<file path="src/rtl/rr_arbiter_fsm_if.sv">
// Handshake bundle between the request sources and the round-robin arbiter.
// The lock line exists only when ARB_LOCK_EN is defined.
// Signalling: req is a level held by each requester for as long as it wants
// the resource; grant/grant_id/busy report the current owner from registers;
// timeout is a one-cycle pulse; there is no separate ready/ack phase.
interface rr_arbiter_fsm_if #(
  parameter int N_REQ = 4,
  parameter int ID_W  = 2
);
  logic [N_REQ-1:0] req;
  logic [N_REQ-1:0] grant;
  logic [ID_W-1:0]  grant_id;
  logic             busy;
  logic             timeout;
`ifdef ARB_LOCK_EN
  logic             lock;

  // Requester side drives requests and lock, observes the grant.
  modport master (output req, output lock,
                  input grant, input grant_id, input busy, input timeout);
  // Arbiter side.
  modport slave  (input req, input lock,
                  output grant, output grant_id, output busy, output timeout);
`else
  // Requester side drives requests, observes the grant.
  modport master (output req,
                  input grant, input grant_id, input busy, input timeout);
  // Arbiter side.
  modport slave  (input req,
                  output grant, output grant_id, output busy, output timeout);
`endif
endinterface

</file>
<file path="src/rtl/rr_arbiter_fsm.sv">
// Round-robin arbiter with a Moore controller (IDLE / GRANT / RELEASE).
// One owner at a time, tenure bounded to MAX_HOLD cycles, and a one-cycle
// dead gap between owners. All outputs come straight from registers.
// Optional feature macro: ARB_LOCK_EN (adds lock, which freezes the hold
// counter and suppresses expiry while asserted).
module rr_arbiter_fsm #(
  parameter int N_REQ    = 4,
  parameter int ID_W     = 2,
  parameter int MAX_HOLD = 8,
  parameter int CNT_W    = 4
) (
  input  logic                CLK,
  input  logic                CLR,
  rr_arbiter_fsm_if.slave     arb_if,
  output logic [1:0]          dbg_state_o
);

  typedef enum logic [1:0] {
    S_IDLE    = 2'd0,
    S_GRANT   = 2'd1,
    S_RELEASE = 2'd2
  } state_t;

  state_t             state_q, state_d;
  logic [ID_W-1:0]    owner_q, owner_d;
  logic [ID_W-1:0]    last_q, last_d;
  logic [CNT_W-1:0]   hold_cnt_q, hold_cnt_d;
  logic               timeout_q, timeout_d;

  logic [ID_W-1:0]    search_base;
  logic [ID_W-1:0]    winner;
  logic               win_found;
  logic               any_req;
  logic [N_REQ-1:0]   owner_oh;
  logic               owner_req;
  logic               hold_frozen;
  logic               expire;

  assign any_req   = |arb_if.req;
  assign owner_req = |(arb_if.req & owner_oh);

  // Decode the owner index into a one-hot vector.
  always_comb begin
    owner_oh = '0;
    for (int i = 0; i < N_REQ; i++) begin
      owner_oh[i] = (owner_q == ID_W'(i));
    end
  end

  // Winner search: first requester after the previous owner, with wrap.
  // In RELEASE the pointer is being updated to the current owner this very
  // cycle, so the search starts from owner_q directly.
  always_comb begin
    winner      = '0;
    win_found   = 1'b0;
    search_base = (state_q == S_RELEASE) ? owner_q : last_q;
    for (int i = 1; i <= N_REQ; i++) begin
      if (!win_found && arb_if.req[(int'(search_base) + i) % N_REQ]) begin
        win_found = 1'b1;
        winner    = ID_W'((int'(search_base) + i) % N_REQ);
      end
    end
  end

  // Lock freezes the hold counter and blocks expiry when the feature exists.
  always_comb begin
`ifdef ARB_LOCK_EN
    hold_frozen = arb_if.lock;
`else
    hold_frozen = 1'b0;
`endif
    expire = !hold_frozen && (hold_cnt_q == CNT_W'(MAX_HOLD - 1));
  end

  // Next-state logic for the controller and its datapath registers.
  always_comb begin
    state_d    = state_q;
    owner_d    = owner_q;
    last_d     = last_q;
    hold_cnt_d = hold_cnt_q;
    timeout_d  = 1'b0;
    case (state_q)
      S_IDLE: begin
        if (any_req) begin
          owner_d    = winner;
          hold_cnt_d = '0;
          state_d    = S_GRANT;
        end
      end
      S_GRANT: begin
        if (!owner_req || expire) begin
          // A drop on the expiry cycle counts as a drop: no pulse.
          state_d    = S_RELEASE;
          hold_cnt_d = '0;
          timeout_d  = expire && owner_req;
        end else if (!hold_frozen) begin
          hold_cnt_d = hold_cnt_q + CNT_W'(1);
        end
      end
      S_RELEASE: begin
        last_d     = owner_q;
        hold_cnt_d = '0;
        if (any_req) begin
          owner_d = winner;
          state_d = S_GRANT;
        end else begin
          state_d = S_IDLE;
        end
      end
      default: begin
        state_d = S_IDLE;
      end
    endcase
  end

  // State and datapath registers with synchronous reset.
  always_ff @(posedge CLK) begin
    if (CLR) begin
      state_q    <= S_IDLE;
      owner_q    <= '0;
      last_q     <= ID_W'(N_REQ - 1);
      hold_cnt_q <= '0;
      timeout_q  <= 1'b0;
    end else begin
      state_q    <= state_d;
      owner_q    <= owner_d;
      last_q     <= last_d;
      hold_cnt_q <= hold_cnt_d;
      timeout_q  <= timeout_d;
    end
  end

  // Output decode from registers only.
  assign arb_if.grant    = (state_q == S_GRANT) ? owner_oh : '0;
  assign arb_if.grant_id = owner_q;
  assign arb_if.busy     = (state_q == S_GRANT);
  assign arb_if.timeout  = timeout_q;
  assign dbg_state_o     = state_q;

endmodule

</file>
<file path="src/flat_wrapper.sv">
// flat-port wrapper written by rule: the top's interface ports become plain ports
module rr_arbiter_fsm_flat 
#(
  parameter int N_REQ    = 4,
  parameter int ID_W     = 2,
  parameter int MAX_HOLD = 8,
  parameter int CNT_W    = 4
)
  (CLK, CLR, dbg_state_o, arb_if_req, arb_if_grant, arb_if_grant_id, arb_if_busy, arb_if_timeout);
  rr_arbiter_fsm_if #(.N_REQ(N_REQ), .ID_W(ID_W)) arb_if_i ();
  input  logic CLK;
  input  logic CLR;
  output logic [1:0] dbg_state_o;
  input wire logic [$bits(arb_if_i.req)-1:0] arb_if_req;
  output wire logic [$bits(arb_if_i.grant)-1:0] arb_if_grant;
  output wire logic [$bits(arb_if_i.grant_id)-1:0] arb_if_grant_id;
  output wire logic [$bits(arb_if_i.busy)-1:0] arb_if_busy;
  output wire logic [$bits(arb_if_i.timeout)-1:0] arb_if_timeout;
  assign arb_if_i.req = arb_if_req;
  assign arb_if_grant = arb_if_i.grant;
  assign arb_if_grant_id = arb_if_i.grant_id;
  assign arb_if_busy = arb_if_i.busy;
  assign arb_if_timeout = arb_if_i.timeout;
  rr_arbiter_fsm #(.N_REQ(N_REQ), .ID_W(ID_W), .MAX_HOLD(MAX_HOLD), .CNT_W(CNT_W)) u_core (.CLK(CLK), .CLR(CLR), .arb_if(arb_if_i), .dbg_state_o(dbg_state_o));
endmodule
</file>
<file path="config.mk">
export PLATFORM = ihp-sg13g2
export DESIGN_NAME = rr_arbiter_fsm_flat
export DESIGN_NICKNAME = d
export VERILOG_FILES = /design/src/rtl/rr_arbiter_fsm_if.sv /design/src/rtl/rr_arbiter_fsm.sv /design/src/flat_wrapper.sv
export SDC_FILE = /design/constraint.sdc
export NUM_CORES = 1
export LEC_CHECK = 0
export BUFFER_PORTS_ARGS = -buffer_cell sg13g2_buf_2
export CAP_MARGIN = 30
export CORE_AREA = 18 18 81 84
export CTS_CLUSTER_DIAMETER = 30
export DETAILED_ROUTE_END_ITERATION = 8
export DIE_AREA = 0 0 99 102
export RECOVER_POWER = 100
export SLEW_MARGIN = 5
export SYNTH_ARGS = -nofsm -noshare
export SYNTH_HDL_FRONTEND = slang
export SYNTH_SLANG_ARGS = --single-unit
</file>
<file path="constraint.sdc">
create_clock -name CLK -period 2.6 [get_ports CLK]
set_input_delay 0.13 -clock CLK [delete_from_list [all_inputs] [get_ports CLK]]
set_output_delay 0.13 -clock CLK [all_outputs]
set_load 0.05 [all_outputs]
</file>
# Yosys cells after proc, flatten, opt, wreduce, memory -nomap -nowiden
# Cells that the tools add are included.
[word_totals]
register_bits = 11
input_bits = 6
word_cells = 80
[op_classes]
addsub = 5
n_lt_le_gt_ge = 4
eq_ne = 8
muxes = 28
bitwise_logic = 7
n_reduce_logical = 23
[ops]
columns = ["op", "n"]
rows = [
  ["< comparator 3 x 4 -> 1 bit, second input constant", 4],
  ["two-way mux 2 bit", 7],
  ["two-way mux 1 bit", 12],
  ["two-way mux 4 bit", 3],
  ["case mux 4 bit (3 select lines)", 1],
  ["OR reduction 2 bit", 5],
  ["binary-select mux 1 bit (select 2 bit)", 4],
  ["OR reduction 4 bit", 2],
  ["equality test 2 bit, second input constant", 3],
  ["case mux 2 bit (3 select lines)", 1],
  ["AND reduction 2 bit", 3],
  ["adder 2 x 1 -> 2 bit, second input constant", 2],
  ["adder 2 bit, second input constant", 2],
  ["adder 4 x 1 -> 4 bit, second input constant", 1],
  ["AND 1 bit, first input constant", 4],
  ["AND 4 bit", 1],
  ["equality test 2 x 1 -> 1 bit, second input constant", 2],
  ["equality test 4 x 3 -> 1 bit, second input constant", 1],
  ["logical AND 1 bit", 4],
  ["zero test 1 bit", 4],
  ["zero test 2 bit", 2],
  ["!= test 2 x 1 -> 1 bit, second input constant", 2],
  ["nonzero test 3 bit", 1],
  ["OR reduction 3 bit", 1],
  ["2 further kinds", 3],
]

# Logic depth before layout (Yosys ltp)
# Gate-level depths: netlist of the first run.
[depth]
word_depth = 18
depth_mapped = 6
depth_no_buf = 6

# Worst setup path before layout of the first run
# OpenSTA, ideal clock, no wires.
[synth_timing]
path_kind = "flip-flop to output port"
start = "reg u_core.state_q[0], in the netlist u_core.dbg_state_o[0]"
end = "out arb_if_grant[1]"
arrival_time_ns = 1.162
t_required_ns = 2.470
setup_slack_ns = 1.308
stages_incl_launch_ff = 5
n_path_buf = 0
cell_sequence = "dfrbpq_1 nand2b_1 inv_1 nand2_1 nor2_1"
[synth_via]
elab_chain_len = 2
[synth_lines]
columns = ["item", "line", "text"]
rows = [
  ["from (decl)", "rr_arbiter_fsm.sv:24", "state_t state_q, state_d;"],
  ["from (signal assigned)", "rr_arbiter_fsm.sv:125", "state_q <= state_d;"],
  ["equality test 2 x 1 -> 1 bit", "n/a", ""],
  ["via arb_if_busy", "flat_wrapper.sv:17", "output wire logic [$bits(arb_if_i.busy)-1:0] arb_if_busy;"],
  ["two-way mux 4 bit", "rr_arbiter_fsm.sv:134", "assign arb_if.grant = (state_q == S_GRANT) ? owner_oh : '0;"],
  ["to (decl)", "flat_wrapper.sv:15", "output wire logic [$bits(arb_if_i.grant)-1:0] arb_if_grant;"],
]
# The timed path passes the listed nets, and every way through them passes these cells.

# Worst setup path in the final report of the first run
[layout_timing]
start = "reg u_core.state_q[0], in the netlist u_core.dbg_state_o[0]"
end = "out arb_if_grant[3]"
[layout_via]
elab_chain_len = 2
[layout_lines]
columns = ["item", "line"]
rows = [
  ["equality test 2 x 1 -> 1 bit", "rr_arbiter_fsm.sv:134"],
  ["two-way mux 4 bit", "rr_arbiter_fsm.sv:134"],
]
# Every way passes these cells.

==> flow_summary_export.csv, run 1 <==
group,metric,value,unit
run_status,status,"finished clean",
clock_tree,clock-sinks,11,
synth,yosysMostFrequentCell,"a21oi_1",
sta,rsz0062_at_grt,"no",
global_route,metal4_usage,0,%
floorplanning,coreArea,4010,sq um
detailed_routing,ant_nets,0,
pwr,clkPwrFrac,15.7,%
pwr,seq_power_share,63.5,%
sta,setup-violations-final,0,
placement,placed_cells,109,
synth,yosys.area.top_type_share,42.5,%
global_route,antenna_found_initial,0,
setup_path,cp.arrival,1.08,ns
synth,yosysTopAreaCell,"dfrbpq_1",
clock_tree,postCtsSetupBuffers,0,
setup_path,crit_path_end_kind,"output port",
setup_path,worst-path-max-fanout,6,
clock_tree,cts_root_buf,"buf_2",
detailed_routing,finalWirelength,2290,um
finish,fin_nets,120,
synth,ys_seq_area_share,42.5,%
synth,syn-cell-area,1270,sq um
detailed_routing,dr_wl_metal3,1080,um
pwr,power_switching_share,24.8,%
synth,syn_inst,84,
min_path,hold_end,"u_core.dbg_state_o[0]",
placement,routabilityCongestion,0.457,
floorplanning,num_rows,17,
setup_path,r2r_slack,1.46,ns
clock_tree,clock_latency,0.17,ns
finish,syn2layout_area_growth,15.7,%
global_route,first_global_vias,653,
floorplanning,start_util,31.6,%
clock_tree,cts_tree,"built",
sta,finClkSkew,0.00864,ns
setup_path,cp-startpoint,"u_core.dbg_state_o[0]",
setup_path,start_kind,"flip-flop",
sta,setup_ws,1.39,ns
global_route,gr-usage-metal2,8.93,%
clock_tree,cts_hold_buf,0,
min_path,min-delay-start,"CLR",
finish,antenna_cells,0,
synth,synth_commonest_cells,"a21oi_1, dfrbpq_1, nor2_1",
floorplanning,dieWidth,99,um
min_path,hp-class,"input port to flip-flop",
sta,fin_tns_setup,0,ns
global_route,grt-ovfl-total,0,
floorplanning,io_pins,16,
detailed_routing,dr_wl_metal4,15,um
synth,synth-main-ff-cell,"dfrbpq_1",
floorplanning,taps,0,
global_route,metal3_usage,5.54,%
placement,place_ws,1.47,ns
clock_tree,cts-resized-gates,0,
sta,finalHoldViolCount,0,
detailed_routing,vias,613,
sta,fmax,829,MHz
floorplanning,die_area,10100,sq um
pwr,combPwrFrac,20.9,%
detailed_routing,drtPass1Iterations,5,
setup_path,path_class,"flip-flop to output port",
setup_path,worstRegToRegCells,5,
global_route,globalRouteTotalUtil,3.54,%
synth,synth_area_leaders,"dfrbpq_1, a21oi_1, nand2b_1, nor2_1, o21ai_1",
clock_tree,path_clk_slew,0.07,ns
setup_path,reg2reg_to,"u_core.arb_if.grant_id[1]",
sta,worst_pin_slew,0.259,ns
pwr,intPower,285,uW
pwr,cellLeakagePower,0.158,uW
floorplanning,dieHeight,102,um
pwr,ir_worst_vdd,1.54,mV
detailed_routing,wl_metal2,1190,um
pwr,power_switching,93.9,uW
placement,port_buffers,15,
global_route,grt_max_degree,8,
detailed_routing,drtIter0Drc,31,
job,maxCapViolations,0,
min_path,hold_depth,2,
sta,fin_crit,1.21,ns
setup_path,crit_required,2.47,ns
synth,synth_seq_cells,11,
clock_tree,cts_buffer_depth,2,
placement,dpl.hpwl,1880,um
setup_path,rr_startpoint,"u_core.dbg_state_o[0]",
synth,yosys_warnings,1,
finish,layout.cells.non_filler,113,
synth,syn_avg_cell_area,15.1,sq um
sta,max_slew_margin,89.7,%
detailed_routing,via_per_inst,5.42,
finish,drive_above_1_share,8.85,%
sta,drv_fanout,0,
global_route,grt_first_pass_wirelength,3800,um
clock_tree,h-tree-depth,1,
clock_tree,cts_buffers,3,
synth,synth_cell_types,23,
pwr,powerDensity,258,nW/um^2
sta,post-route-period-util,46.4,%
sta,hold-worst-slack,0.119,ns
global_route,top_usage_layer,"Metal2",
detailed_routing,drc,0,
detailed_routing,wire_per_inst,20.3,um
sta,slew_violations,0,
-- cells by family (layout without fill, tap and decap cells) --
logic type,Yosys count,after routing,share of synthesized area [%]
and+or+nand+nor,38,38,26.3
other,1,11,0.572
buffers and inverters,7,26,4.72
AOI/OAI and AO/OA,22,22,16.9
DFF,11,11,42.5
muxes,5,5,9.01
-- metrics by stage --
stage / power [uW] / instance area, sq um / utilization (%)
after floorplan: 307 / 1340 / -
after global placement: 326 / 1460 / 36.4
after detailed placement: 327 / 1460 / 36.4
after CTS: 387 / 1490 / 37.2
after global routing: 398 / 1470 / 36.6
final: 379 / 1470 / 36.6
-- per-layer routing --
layer / up-vias / share of wire (%)
Metal1: 351 / -
Metal2: 258 / 52
Metal3: 4 / 47
Metal4: 0 / 0.65
Metal5: - / 0
-- state kept, by name, indices dropped and copies added, names as in the netlist --
| register | cells |
|---|---|
| u_core.last_q | 2 |
| u_core.arb_if.grant_id | 2 |
| u_core.arb_if.timeout | 1 |
| u_core.dbg_state_o | 2 |
| u_core.hold_cnt_q | 4 |
-- worst max path at each step --
| stage | to | depth (start not counted) |
|---|---|---|
| CTS | arb_if_grant[3] | 5 |
| floorplan | arb_if_grant[1] | 4 |
| detailed placement | u_core.hold_cnt_q[2] | 6 |
| global route | arb_if_grant[3] | 5 |
| finish | arb_if_grant[3] | 5 |
| global placement | u_core.hold_cnt_q[1] | 6 |
-- power by group through the flow --
stage	Combinational, uW	Clock [uW]	Sequential [uW]
6_report	79.0	59.3	241
5_1_grt	87.0	70.4	241
4_1_cts	82.3	64.2	240
3_5_place_dp	82.1	0	245
3_3_place_gp	81.9	0	244
2_1_floorplan	54.0	0	253
-- layout by cell type, fill, tap and decap left out, types with 2 or more instances in the layout --
cell type,netlist,layout
tiehi,1,11
buf_1,0,12
nand2b_1,8,9
mux2_1,2,2
buf_2,1,8
inv_1,5,6
nand2_1,5,5
a21oi_1,12,12
a221oi_1,2,2
nor3_1,5,5
nor2b_1,2,2
o21ai_1,7,7
dfrbpq_1,11,11
nand3_1,4,4
mux2_2,2,2
nor2_1,9,9
-- critical path, stage by stage (launching register included) --
cell and delay [ns]:
dfrbpq_1 0.25, nand2b_1 0.13, inv_1 0.14, nand2_1 0.10, nor2_1 0.07, buf_1 0.22
-- final cells by class --
type | instances | area [sq um]
repair buffers | 17 | 132
tie cells | 11 | 79.8
fillers | 293 | 2540
multi-input cells | 65 | 657
clock inverters | 1 | 5.44
flip-flops and latches | 11 | 539
inverters | 5 | 27.2
clock buffers | 3 | 27.2
Power figures use the tool's default switching activity.
==> run 2, diff against run 1 <==
==> constraint.sdc (replaced) <==
create_clock -name CLK -period 1.21 [get_ports CLK]
set_input_delay 0.0605 -clock CLK [delete_from_list [all_inputs] [get_ports CLK]]
set_output_delay 0.0605 -clock CLK [all_outputs]
set_load 0.05 [all_outputs]
==> flow_summary_export.csv, run 2 (synthesized netlist as in run 1, its figures left out) <==
group,metric,value,unit
detailed_routing,ant_nets,0,
finish,multiInputGateArea,662,sq um
finish,antenna_cells,0,
placement,dpl.hpwl,1860,um
global_route,first_global_vias,677,
finish,drive_above_1_share,11.4,%
clock_tree,cts_buffers,3,
min_path,hp-class,"input port to flip-flop",
sta,rsz0062_at_grt,"no",
finish,final_cell_mix,"a21oi_1, buf_1, dfrbpq_1, tiehi, buf_2",
sta,slew_violations,0,
clock_tree,cts_hold_buf,0,
detailed_routing,vias,653,
finish,top_register,"u_core.hold_cnt_q",
setup_path,worst-path-max-fanout,4,
global_route,antenna_found_initial,0,
floorplanning,num_rows,17,
floorplanning,die_area,10100,sq um
global_route,metal4_usage,0,%
placement,port_buffers,15,
global_route,grt_first_pass_wirelength,3950,um
floorplanning,dieWidth,99,um
finish,register_area,539,sq um
finish,syn2layout_area_growth,17.0,%
setup_path,start_kind,"flip-flop",
clock_tree,h-tree-depth,1,
clock_tree,cts-resized-gates,0,
setup_path,crit_path_end_kind,"flip-flop",
global_route,grt_max_degree,9,
pwr,cellLeakagePower,0.160,uW
detailed_routing,drtIter0Drc,25,
finish,largest_reg_flops,4,
sta,setup_ws,0.127,ns
sta,fmax,923,MHz
setup_path,path_class,"flip-flop to flip-flop",
floorplanning,dieHeight,102,um
detailed_routing,drc,0,
job,maxCapViolations,0,
floorplanning,coreArea,4010,sq um
global_route,top_usage_layer,"Metal2",
sta,setup-violations-final,0,
pwr,total_power,824,uW
sta,finClkSkew,0.00439,ns
global_route,grt-ovfl-total,0,
finish,nFillCells,276,
finish,fin_nets,121,
sta,finalHoldViolCount,0,
global_route,gr-usage-metal2,8.70,%
floorplanning,io_pins,16,
setup_path,crit_required,1.26,ns
floorplanning,taps,0,
global_route,globalRouteTotalUtil,3.55,%
sta,max_slew_margin,90.1,%
global_route,metal3_usage,5.76,%
detailed_routing,finalWirelength,2330,um
sta,fin_crit,1.08,ns
clock_tree,clock-sinks,11,
setup_path,cp.arrival,1.14,ns
sta,worst_pin_slew,0.247,ns
finish,final_common_cell,"a21oi_1",
detailed_routing,wire_per_inst,20.4,um
pwr,powerDensity,555,nW/um^2
detailed_routing,drtPass1Iterations,4,
clock_tree,postCtsSetupBuffers,0,
sta,post-route-period-util,89.5,%
clock_tree,cts_root_buf,"buf_2",
clock_tree,path_clk_slew,0.07,ns
floorplanning,start_util,31.6,%
pwr,ir_worst_vdd,4.15,mV
clock_tree,clock_latency,0.17,ns
run_status,status,"finished clean",
sta,drv_fanout,0,
placement,routabilityCongestion,0.456,
clock_tree,cts_buffer_depth,2,
detailed_routing,via_per_inst,5.73,
finish,final_core_util,37.0,%
clock_tree,cts_tree,"built",
placement,place_ws,0.163,ns
## run 2: power breakdown
part / internal (uW) / switching (uW)
Sequential: 503 / 19.0
Combinational: 59.0 / 108
Clock: 52.2 / 81.7
## run 2: final timing paths
path	to	startpoint	slack, ns	cells past startpoint
worst max-delay path	u_core.arb_if.grant_id[1]	u_core.dbg_state_o[1]	0.13	5
worst min-delay path	u_core.dbg_state_o[0]	CLR	0.05	2
worst max register to register	u_core.arb_if.grant_id[1]	u_core.dbg_state_o[1]	0.13	5
worst min register to register	u_core.hold_cnt_q[3]	u_core.hold_cnt_q[3]	0.30	2
## run 2: metal layers
layer | wire (um) | share of wire, %
Metal2 | 1140 | 49
Metal3 | 1170 | 50
Metal4 | 23 | 0.99
Metal5 | 0 | 0
## run 2: worst max-delay path, cell delays in order (launching register included)
cell and delay (ns):
dfrbpq_1 0.23, nor2b_1 0.24, mux2_1 0.23, a21oi_1 0.10
a221oi_1 0.09, a21oi_1 0.09
## run 2: per-stage QoR
| stage | TNS [ns] | cells | area (sq um) | hold slack (ns) |
|---|---|---|---|---|
| after floorplan | -0.0251 | 94 | 1340 | 0.113 |
| after global placement | 0 | 110 | 1470 | 0.235 |
| after detailed placement | 0 | 110 | 1470 | 0.231 |
| after CTS | 0 | 114 | 1500 | 0.0426 |
| after global routing | 0 | 114 | 1480 | 0.0325 |
| final | 0 | 114 | 1480 | 0.0469 |
## run 2: final cells by class
cell class | count | area share [%]
Sequential cell | 11 | 36.3
Multi-Input combinational cell | 65 | 44.6
Tie cell | 11 | 5.38
Timing Repair Buffer | 18 | 9.66
Clock inverter | 1 | 0.367
Inverter | 5 | 1.83
Clock buffer | 3 | 1.83
==> run 3, diff against run 2 <==
--- a/config.mk
+++ b/config.mk
@@ -5,9 +5,11 @@
 export SDC_FILE = /design/constraint.sdc
 export NUM_CORES = 1
 export LEC_CHECK = 0
+export ABC_AREA = 1
 export BUFFER_PORTS_ARGS = -buffer_cell sg13g2_buf_2
 export CAP_MARGIN = 30
 export CORE_AREA = 18 18 81 84
+export CTS_BUF_LIST = sg13g2_buf_8 sg13g2_buf_16
 export CTS_CLUSTER_DIAMETER = 30
 export DETAILED_ROUTE_END_ITERATION = 8
 export DIE_AREA = 0 0 99 102
==> flow_summary_export.csv, run 3 <==
group,metric,value,unit
floorplanning,taps,0,
setup_path,path_buf_inv,1,
sta,post-route-period-util,96.5,%
synth,yosysTopAreaCell,"dfrbpq_1",
global_route,grt-ovfl-total,0,
finish,final_core_util,45.9,%
pwr,cellLeakagePower,0.139,uW
synth,syn_inst,116,
setup_path,path_class,"flip-flop to flip-flop",
sta,drv_fanout,0,
finish,antenna_cells,0,
floorplanning,io_pins,16,
global_route,globalRouteTotalUtil,4.35,%
pwr,powerDensity,643,nW/um^2
clock_tree,cts_root_buf,"buf_8",
floorplanning,dieWidth,99,um
synth,syn-cell-area,1400,sq um
setup_path,crit_path_end_kind,"flip-flop",
finish,largest_reg_flops,4,
floorplanning,die_area,10100,sq um
finish,multiInputGateArea,820,sq um
sta,worst_pin_slew,0.226,ns
sta,setup-violations-final,0,
global_route,antenna_found_initial,0,
synth,synth-main-ff-cell,"dfrbpq_1",
clock_tree,clock-sinks,11,
clock_tree,cts_buffer_depth,2,
placement,port_buffers,15,
clock_tree,clock_latency,0.13,ns
clock_tree,h-tree-depth,1,
job,maxCapViolations,0,
finish,final_cell_mix,"nand2_1, buf_1, inv_1, tiehi",
sta,slew_violations,0,
detailed_routing,drtIter0Drc,99,
floorplanning,start_util,34.9,%
floorplanning,coreArea,4010,sq um
clock_tree,cts_hold_buf,0,
pwr,total_power,1180,uW
detailed_routing,wire_per_inst,18.1,um
pwr,ir_worst_vdd,9.06,mV
setup_path,slowest_delay,0.20,ns
synth,synth_area_leaders,"dfrbpq_1, nand2_1, nor3_1, nor2_1, inv_1",
sta,fmax,857,MHz
setup_path,path_delay_family,"simple AND/OR/NAND/NOR gates",
synth,ys_seq_area_share,38.5,%
clock_tree,cts_tree,"built",
synth,synth_commonest_cells,"nand2_1, inv_1, dfrbpq_1, nor2_1, nor3_1",
floorplanning,num_rows,17,
global_route,grt_first_pass_wirelength,4880,um
synth,synth_cell_types,20,
global_route,grt_max_degree,9,
clock_tree,path_clk_slew,0.03,ns
detailed_routing,finalWirelength,2910,um
setup_path,cp.arrival,1.17,ns
setup_path,cp_slowest_cell,"dfrbpq_2",
sta,rsz0062_at_grt,"yes",
finish,fin_nets,168,
setup_path,crit_required,1.21,ns
finish,stdcell_area,1840,sq um
finish,final_common_cell,"nand2_1",
detailed_routing,ant_nets,0,
sta,finClkSkew,0.000991,ns
global_route,first_global_vias,815,
finish,drive_above_1_share,19.9,%
min_path,hp-class,"input port to flip-flop",
placement,placed_area,1680,sq um
detailed_routing,drc,0,
detailed_routing,via_per_inst,5.26,
sta,finalHoldViolCount,0,
finish,top_register,"u_core.hold_cnt_q",
placement,routabilityCongestion,0.477,
floorplanning,dieHeight,102,um
synth,yosysMostFrequentCell,"nand2_1",
detailed_routing,vias,847,
synth,yosys_warnings,1,
setup_path,start_kind,"flip-flop",
finish,syn2layout_area_growth,31.3,%
sta,fin_crit,1.17,ns
setup_path,path_cells,"inv_4 > nand2_2 > nand2_2 > nand2_2 > nand2_2 > nand2_1 > nor2b_2 > nor2_2 > nand2_1 > nand2_1 > nand3_1 > a21oi_1",
synth,synth_seq_cells,11,
sta,max_slew_margin,91.0,%
setup_path,crit_path_frequent_cell,"nand2_2",
placement,dpl.hpwl,2360,um
synth,yosys.area.top_type_share,38.5,%
synth,syn_avg_cell_area,12.1,sq um
setup_path,worst-path-max-fanout,8,
finish,nFillCells,270,
run_status,status,"finished clean",
clock_tree,cts_buffers,3,
finish,register_area,544,sq um
detailed_routing,drtPass1Iterations,4,
[run 3: path summary, 6_finish.rpt]
| check | start | endpoint | slack (ns) | cells after the start |
|---|---|---|---|---|
| setup / recovery | u_core.dbg_state_o[0] | u_core.arb_if.grant_id[0] | 0.04 | 12 |
| setup reg to reg | u_core.dbg_state_o[0] | u_core.arb_if.grant_id[0] | 0.04 | 12 |
| hold reg to reg | u_core.hold_cnt_q[3] | u_core.hold_cnt_q[3] | 0.28 | 1 |
| hold / removal | CLR | u_core.arb_if.grant_id[0] | 0.11 | 2 |
[run 3: logic make-up (layout without fill, tap and decap cells)]
group / after synthesis / after routing / share of synthesized area [%]
DFF: 11 / 11 / 38.5
xor gates and xnor gates: 1 / 1 / 1.04
AOI/OAI and AO/OA: 9 / 9 / 6.09
other: 1 / 11 / 0.518
and+or+nand+nor: 80 / 80 / 48.1
buffers and inverters: 14 / 49 / 5.83
[run 3: cell type report]
cell class / count / share of cell area, %
Sequential cell: 11 / 29.6
Tie cell: 11 / 4.34
Clock buffer: 3 / 3.85
Inverter: 14 / 4.44
Multi-Input combinational cell: 90 / 44.6
Clock inverter: 1 / 0.296
Timing Repair Buffer: 31 / 12.9
[run 3: routing by layer]
metal	vias up	wire, um	GRT usage, %
Metal3	25	1210	6.21
Metal2	361	1620	11.5
Metal5	-	0	0
Metal4	0	86	0.235
Metal1	461	-	-
[run 3: repair_timing]
action | in CTS | in global routing
endpoints found under the hold margin | 0 | 0
setup buffers | 0 | 10
resized for setup | 0 | 8
endpoints found under the setup margin | 0 | 2
[run 3: report_power, final]
| part | total (uW) | switching, uW | internal (uW) |
|---|---|---|---|
| clock | 279 | 93.8 | 185 |
| combinational | 358 | 235 | 123 |
| sequential | 546 | 18.5 | 528 |
[run 3: per-stage QoR]
| step | setup slack [ns] | hold slack [ns] | TNS, ns | cells |
|---|---|---|---|---|
| 2_1_floorplan | 0.00695 | 0.113 | 0 | 126 |
| 3_3_place_gp | 0.0578 | 0.235 | 0 | 147 |
| 3_5_place_dp | 0.0207 | 0.238 | 0 | 147 |
| 4_1_cts | 0.00592 | 0.103 | 0 | 151 |
| 5_1_grt | -0.0858 | 0.116 | -0.123 | 161 |
| 6_report | 0.0427 | 0.108 | 0 | 161 |
